==> src/rtl/complex_mult_pipe.sv <==
// complex_mult_pipe: 3-stage pipelined complex multiplier with valid/ready
// handshake, per-sample conjugation, optional round-half-up and a global
// backpressure stall.
//   OUT = IN0 * IN1          (CONJ = 0)
//   OUT = IN0 * conj(IN1)    (CONJ = 1)
// Optional feature macro: CMUL_SAT_EN
//   defined   -> output saturates, OVF is a sticky saturation flag
//   undefined -> output wraps to OUT_W bits, OVF tied low

// Per-component round / scale / reduce. Instantiated once for the real part
// and once for the imaginary part.
module cmul_scale #(
  parameter int P     = 29,
  parameter int OUT_W = 16,
  parameter int SH    = 10,
  parameter int ROUND = 1
) (
  input  logic signed [P-1:0]     sum,
  output logic signed [OUT_W-1:0] res
`ifdef CMUL_SAT_EN
  , output logic                  sat
`endif
);
  // Half an output LSB, only when rounding is on and bits are discarded.
  localparam int RSH = (SH > 0) ? SH - 1 : 0;
  localparam logic signed [P-1:0] RND = (ROUND != 0 && SH > 0) ? (P'(1) << RSH) : '0;

  logic signed [P-1:0] biased;
  assign biased = sum + RND;

`ifdef CMUL_SAT_EN
  localparam logic signed [P-1:0] MAXV = {{(P-OUT_W+1){1'b0}}, {(OUT_W-1){1'b1}}};
  localparam logic signed [P-1:0] MINV = {{(P-OUT_W+1){1'b1}}, {(OUT_W-1){1'b0}}};

  logic signed [P-1:0] shifted;
  assign shifted = biased >>> SH;

  // Clamp the scaled sum into the signed OUT_W range and flag the clamp.
  always_comb begin
    sat = 1'b0;
    res = shifted[OUT_W-1:0];
    if (shifted > MAXV) begin
      sat = 1'b1;
      res = MAXV[OUT_W-1:0];
    end else if (shifted < MINV) begin
      sat = 1'b1;
      res = MINV[OUT_W-1:0];
    end
  end
`else
  // Wrap: keep the low OUT_W bits of the scaled sum.
  assign res = OUT_W'(biased >>> SH);
`endif
endmodule

module complex_mult_pipe #(
  parameter int IN0_W    = 16,
  parameter int IN0_FRAC = 8,
  parameter int IN1_W    = 12,
  parameter int IN1_FRAC = 10,
  parameter int OUT_W    = 16,
  parameter int OUT_FRAC = 8,
  parameter int ROUND    = 1
) (
  input  logic             CLK,
  input  logic             RST_N,
  input  logic             IN_VALID,
  output logic             IN_READY,
  input  logic             CONJ,
  input  logic [IN0_W-1:0] IN0_Real,
  input  logic [IN0_W-1:0] IN0_Img,
  input  logic [IN1_W-1:0] IN1_Real,
  input  logic [IN1_W-1:0] IN1_Img,
  output logic             OUT_VALID,
  input  logic             OUT_READY,
  output logic [OUT_W-1:0] OUT_Real,
  output logic [OUT_W-1:0] OUT_Img,
  output logic             OVF
);
  localparam int STAGES = 3;
  localparam int PW     = IN0_W + IN1_W;          // full-precision product
  localparam int P      = PW + 1;                 // sum of two products
  localparam int SH     = IN0_FRAC + IN1_FRAC - OUT_FRAC;

  if (OUT_FRAC > IN0_FRAC + IN1_FRAC) begin : g_frac_chk
    $error("complex_mult_pipe: OUT_FRAC must not exceed IN0_FRAC + IN1_FRAC");
  end

  typedef struct packed {
    logic             conj;
    logic [IN0_W-1:0] ar;
    logic [IN0_W-1:0] ai;
    logic [IN1_W-1:0] br;
    logic [IN1_W-1:0] bi;
  } s1_t;

  typedef struct packed {
    logic          conj;
    logic [PW-1:0] rr;   // ar*br
    logic [PW-1:0] ii;   // ai*bi
    logic [PW-1:0] ri;   // ar*bi
    logic [PW-1:0] ir;   // ai*br
  } s2_t;

  // vld_pipe[0] is the accept strobe, [1..3] are the stage valids.
  logic [STAGES:1] vld_q;
  logic [STAGES:0] vld_pipe;
  logic            stall;
  s1_t             s1;
  s2_t             s2;
  logic [1:0][OUT_W-1:0] out_q;

  assign stall     = vld_pipe[STAGES] & ~OUT_READY;
  assign IN_READY  = ~stall;
  assign vld_pipe  = {vld_q, IN_VALID & ~stall};
  assign OUT_VALID = vld_pipe[STAGES];
  assign OUT_Real  = out_q[0];
  assign OUT_Img   = out_q[1];

  // Valid shift register; the whole pipe freezes on stall.
  always_ff @(posedge CLK or negedge RST_N) begin
    if (!RST_N)      vld_q <= '0;
    else if (!stall) vld_q <= vld_pipe[STAGES-1:0];
  end

  // S1: capture operands and the conjugate flag that rides with them.
  always_ff @(posedge CLK or negedge RST_N) begin
    if (!RST_N)      s1 <= '0;
    else if (!stall) s1 <= '{conj: CONJ, ar: IN0_Real, ai: IN0_Img,
                             br: IN1_Real, bi: IN1_Img};
  end

  // Sign-extend operands to product width so the multiply is exactly PW bits.
  logic signed [PW-1:0] ar_x, ai_x, br_x, bi_x;
  assign ar_x = {{IN1_W{s1.ar[IN0_W-1]}}, s1.ar};
  assign ai_x = {{IN1_W{s1.ai[IN0_W-1]}}, s1.ai};
  assign br_x = {{IN0_W{s1.br[IN1_W-1]}}, s1.br};
  assign bi_x = {{IN0_W{s1.bi[IN1_W-1]}}, s1.bi};

  // S2: four full-precision partial products.
  always_ff @(posedge CLK or negedge RST_N) begin
    if (!RST_N)      s2 <= '0;
    else if (!stall) s2 <= '{conj: s1.conj, rr: ar_x * br_x, ii: ai_x * bi_x,
                             ri: ar_x * bi_x, ir: ai_x * br_x};
  end

  logic signed [P-1:0] rr, ii, ri, ir;
  assign rr = {s2.rr[PW-1], s2.rr};
  assign ii = {s2.ii[PW-1], s2.ii};
  assign ri = {s2.ri[PW-1], s2.ri};
  assign ir = {s2.ir[PW-1], s2.ir};

  // Conjugation only flips which partial product is subtracted; IN1 itself
  // is never negated, so the most-negative twiddle cannot overflow.
  logic [1:0][P-1:0] sum;
  always_comb begin
    sum = '0;
    if (s2.conj) begin
      sum[0] = rr + ii;
      sum[1] = ir - ri;
    end else begin
      sum[0] = rr - ii;
      sum[1] = ri + ir;
    end
  end

  logic [1:0][OUT_W-1:0] res;
`ifdef CMUL_SAT_EN
  logic [1:0] sat;
`endif

  for (genvar g = 0; g < 2; g++) begin : g_scale
    cmul_scale #(.P(P), .OUT_W(OUT_W), .SH(SH), .ROUND(ROUND)) u_scale (
      .sum (sum[g]),
      .res (res[g])
`ifdef CMUL_SAT_EN
      , .sat (sat[g])
`endif
    );
  end

  // S3: register the scaled result as the output.
  always_ff @(posedge CLK or negedge RST_N) begin
    if (!RST_N)      out_q <= '0;
    else if (!stall) out_q <= res;
  end

`ifdef CMUL_SAT_EN
  logic ovf_q;
  assign OVF = ovf_q;

  // Sticky: any clamp on a valid sample entering the output register.
  always_ff @(posedge CLK or negedge RST_N) begin
    if (!RST_N)                                 ovf_q <= 1'b0;
    else if (vld_pipe[2] && !stall && (|sat))   ovf_q <= 1'b1;
  end
`else
  assign OVF = 1'b0;
`endif
endmodule

==> config.mk <==
export PLATFORM = ihp-sg13g2
export DESIGN_NAME = complex_mult_pipe
export DESIGN_NICKNAME = d
export VERILOG_FILES = /design/src/rtl/complex_mult_pipe.sv
export SDC_FILE = /design/constraint.sdc
export NUM_CORES = 2
export LEC_CHECK = 0
export BUFFER_PORTS_ARGS = -buffer_cell sg13g2_buf_2
export CAP_MARGIN = 30
export CORE_ASPECT_RATIO = 0.9
export CORE_MARGIN = 18
export CORE_UTILIZATION = 55
export CTS_BUF_LIST = sg13g2_buf_16
export CTS_CLUSTER_DIAMETER = 50
export CTS_CLUSTER_SIZE = 6
export DETAILED_ROUTE_END_ITERATION = 7
export PLACE_DENSITY = 0.73
export RECOVER_POWER = 50
export SLEW_MARGIN = 20
export SYNTH_ARGS = -nofsm -noshare
export SYNTH_HDL_FRONTEND = slang
export SYNTH_SLANG_ARGS = --single-unit
==> constraint.sdc <==
create_clock -name CLK -period 3.9 [get_ports CLK]
set_input_delay 0.195 -clock CLK [delete_from_list [all_inputs] [get_ports CLK]]
set_output_delay 0.195 -clock CLK [all_outputs]
set_load 0.01 [all_outputs]
==> results.toml <==
[clocking]
cts.sinks = 197
cts_tree = "built"
cts_root_buf = "buf_16"
clk_path_buf_depth = 3
htreeDepth = 5
path_clk_slew_ns = 0.02
clk_latency_ns = 0.35
numCtsBuffers = 49

[synthesis]
synth_area_leaders = "xnor2_1, dfrbpq_1, nand2_1"
yosysMostFrequentCell = "nand2_1"
synth.largest_area_cell = "xnor2_1"
yosysWarnings = 1
syn_nets = 7562
synthCells = 7501
ys_ff_latch = 197
syn-cell-area_sq_um = 84300
syn_avg_cell_area_sq_um = 11.2
yosysUniqueCellTypes = 39
synth_common_cells = "nand2_1, xnor2_1, o21ai_1, nor2_1, buf_1"
yosysTopAreaCellShare_pct = 20.9
seq_area_frac_synth_pct = 11.4
synth_ff_type = "dfrbpq_1"

[finish]
diodes = 0
final_cell_area_sq_um = 96200
drive_gt1_share_pct = 7.63
fin_nets = 8810
synthToLayoutAreaGrowth_pct = 14.0

[placed_design]
pre_cts_ws_ns = -0.285
dp_hpwl_um = 172000
portBuffers = 94
dpl-instance-area_sq_um = 90000
gp_congestion = 0.527

[drt]
metal3_length_um = 91800
routed_via_density = 6.06
vias = 53000
drt_wl_total_um = 212000
wl_metal2_um = 99000
drt_iter0_markers = 3951
drc = 0
dr.pass1.iters = 5
metal4WireLength_um = 20600
wire_per_inst_um = 24.3
drtAntennaViolNets = 0

[floorplanning]
start_util_pct = 55.2
core-area_sq_um = 153000
tap_cells = 0
die_w_um = 449
die_area_sq_um = 183000
rows = 98
die_height_um = 408
ioPinCount = 96

[sta]
period_minus_slack_ns = 4.20
drv_fanout = 1
fin_crit_sh_pct = 108
slew_violations = 0
final-hold-violation-count = 0
setup_viol = 15
rsz0062_at_grt = "true"
tightest_slew_ns = 0.511
setup_ws_ns = -0.298
slew_headroom_pct = 79.6
skew_ns = 0.0563
whs_ns = 0.0901
setup_tns_ns = -2.26
max_freq_mhz = 238

[critical_path]
path_buf_inv = 7
cp-end-kind = "register"
critPathRequiredTime_ns = 4.12
cp_slowest_cell = "dfrbpq_1"
slowest_delay_ns = 0.21
arrival_ns = 4.42
timing.rr.start = "ar_x[2]$_DFFE_PN0N_"
path_common_cell = "o21ai_1"
crit_path_start_kind = "register"
cp-startpoint = "ar_x[2]$_DFFE_PN0N_"
cpLargestDelayFamily = "compound AO/OA/AOI/OAI gates"
crit_fanout = 7
critPathKind = "reg2reg"

[global_routing]
antenna_found_initial = 2
grt_usage_pct = 14.6
grt_pass1_vias = 49100
grt_max_degree = 17
grt_pass1_wl_um = 323000
grt_overflow = 0

[min_path]
hold_path_startpoint = "IN1_Real[3]"
hp-class = "in2reg"

[job]
max_cap_viol_count = 0

[status]
violations = "max-fanout violations, negative setup slack"
status = "finished, violations left"
-- tightest hold or removal path, cell delays in order --
cell	delay [ns]
buf_2	0.06
nand2_1	0.03
o21ai_1	0.06
-- routing by layer --
| metal | track usage [%] | vias up | part of all wire, % |
|---|---|---|---|
| Metal1 | - | 26800 | - |
| Metal2 | 34.4 | 23500 | 47 |
| Metal3 | 23.2 | 2702 | 43 |
| Metal4 | 1.81 | 48 | 9.7 |
| Metal5 | 0.112 | - | 0.42 |
-- cells by family after synthesis --
family,count (synthesis),synth area share [%]
buffers and inverters,1039,12.1
DFF,197,11.4
muxes,79,1.70
other,1,0.00861
xor gates and xnor gates,1528,26.3
and+or+nand+nor,3159,31.0
AOI/OAI and AO/OA,1498,17.4
-- flip-flops by register name (all words and copies together), names as in the netlist, 3 cells and up --
| register | cells |
|---|---|
| ai_x | 16 |
| ri | 26 |
| ar_x | 16 |
| OUT_Img | 16 |
| rr | 26 |
| vld_q | 3 |
| bi_x | 12 |
| ir | 26 |
| OUT_Real | 16 |
| ii | 26 |
| br_x | 12 |
-- through the flow --
step                      std cells  util [%]
after floorplan                7501         -
after global placement         8363      58.9
after detailed placement       8365      58.9
after CTS                      8682      62.0
after global routing           8752      63.0
final                          8752      63.0
-- layout make-up --
cell class                 instances  area, sq um
multi-input combinational       6264        65100
fill                            8301        56600
timing repair buffer            2048        18100
sequential                       197         9690
clock buffer                      49         2220
inverter                         188         1030
clock inverter                     5         27.2
tie                                1         7.26
-- worst paths after layout --
| kind | cells past startpoint | endpoint | slack [ns] |
|---|---|---|---|
| max | 33 | ri[25]$_DFFE_PN0N_ | -0.30 |
| min | 3 | br_x[3]$_DFFE_PN0N_ | 0.09 |
| max reg2reg | 33 | ri[25]$_DFFE_PN0N_ | -0.30 |
| min reg2reg | 2 | OUT_Real[10]$_DFFE_PN0N_ | 0.28 |
| max in group asynchronous | 5 | ii[8]$_DFFE_PN0N_ | 2.38 |
| min in group asynchronous | 1 | s2[112]$_DFFE_PN0N_ | 0.45 |
-- placed cells by master (no fill, tap or decap), types with 108 or more instances in the layout --
cell | Yosys | final
nand2_1 | 1262 | 1238
nor2_1 | 578 | 562
or2_1 | 246 | 244
buf_2 | 143 | 265
buf_1 | 520 | 1594
a21oi_1 | 449 | 419
xnor2_1 | 1214 | 1214
o21ai_1 | 730 | 730
nor2b_1 | 123 | 120
inv_1 | 188 | 192
dfrbpq_1 | 197 | 175
nand3_1 | 125 | 125
nand2b_1 | 194 | 192
and2_1 | 255 | 255
nand4_1 | 108 | 108
a22oi_1 | 122 | 122
xor2_1 | 314 | 314
-- timing repair --
item / CTS / global route
setup buffers: 257 / 144
endpoints found under the hold margin: 8 / 29
pin swaps: 143 / 263
hold buffers: 8 / 29
gates resized for setup: 92 / 132
endpoints found under the setup margin: 21 / 43
cloned: 0 / 0
Power is left out: the tool's default activity adds up to more than one toggle a clock period on the data nets, which glitch-free logic cannot reach.
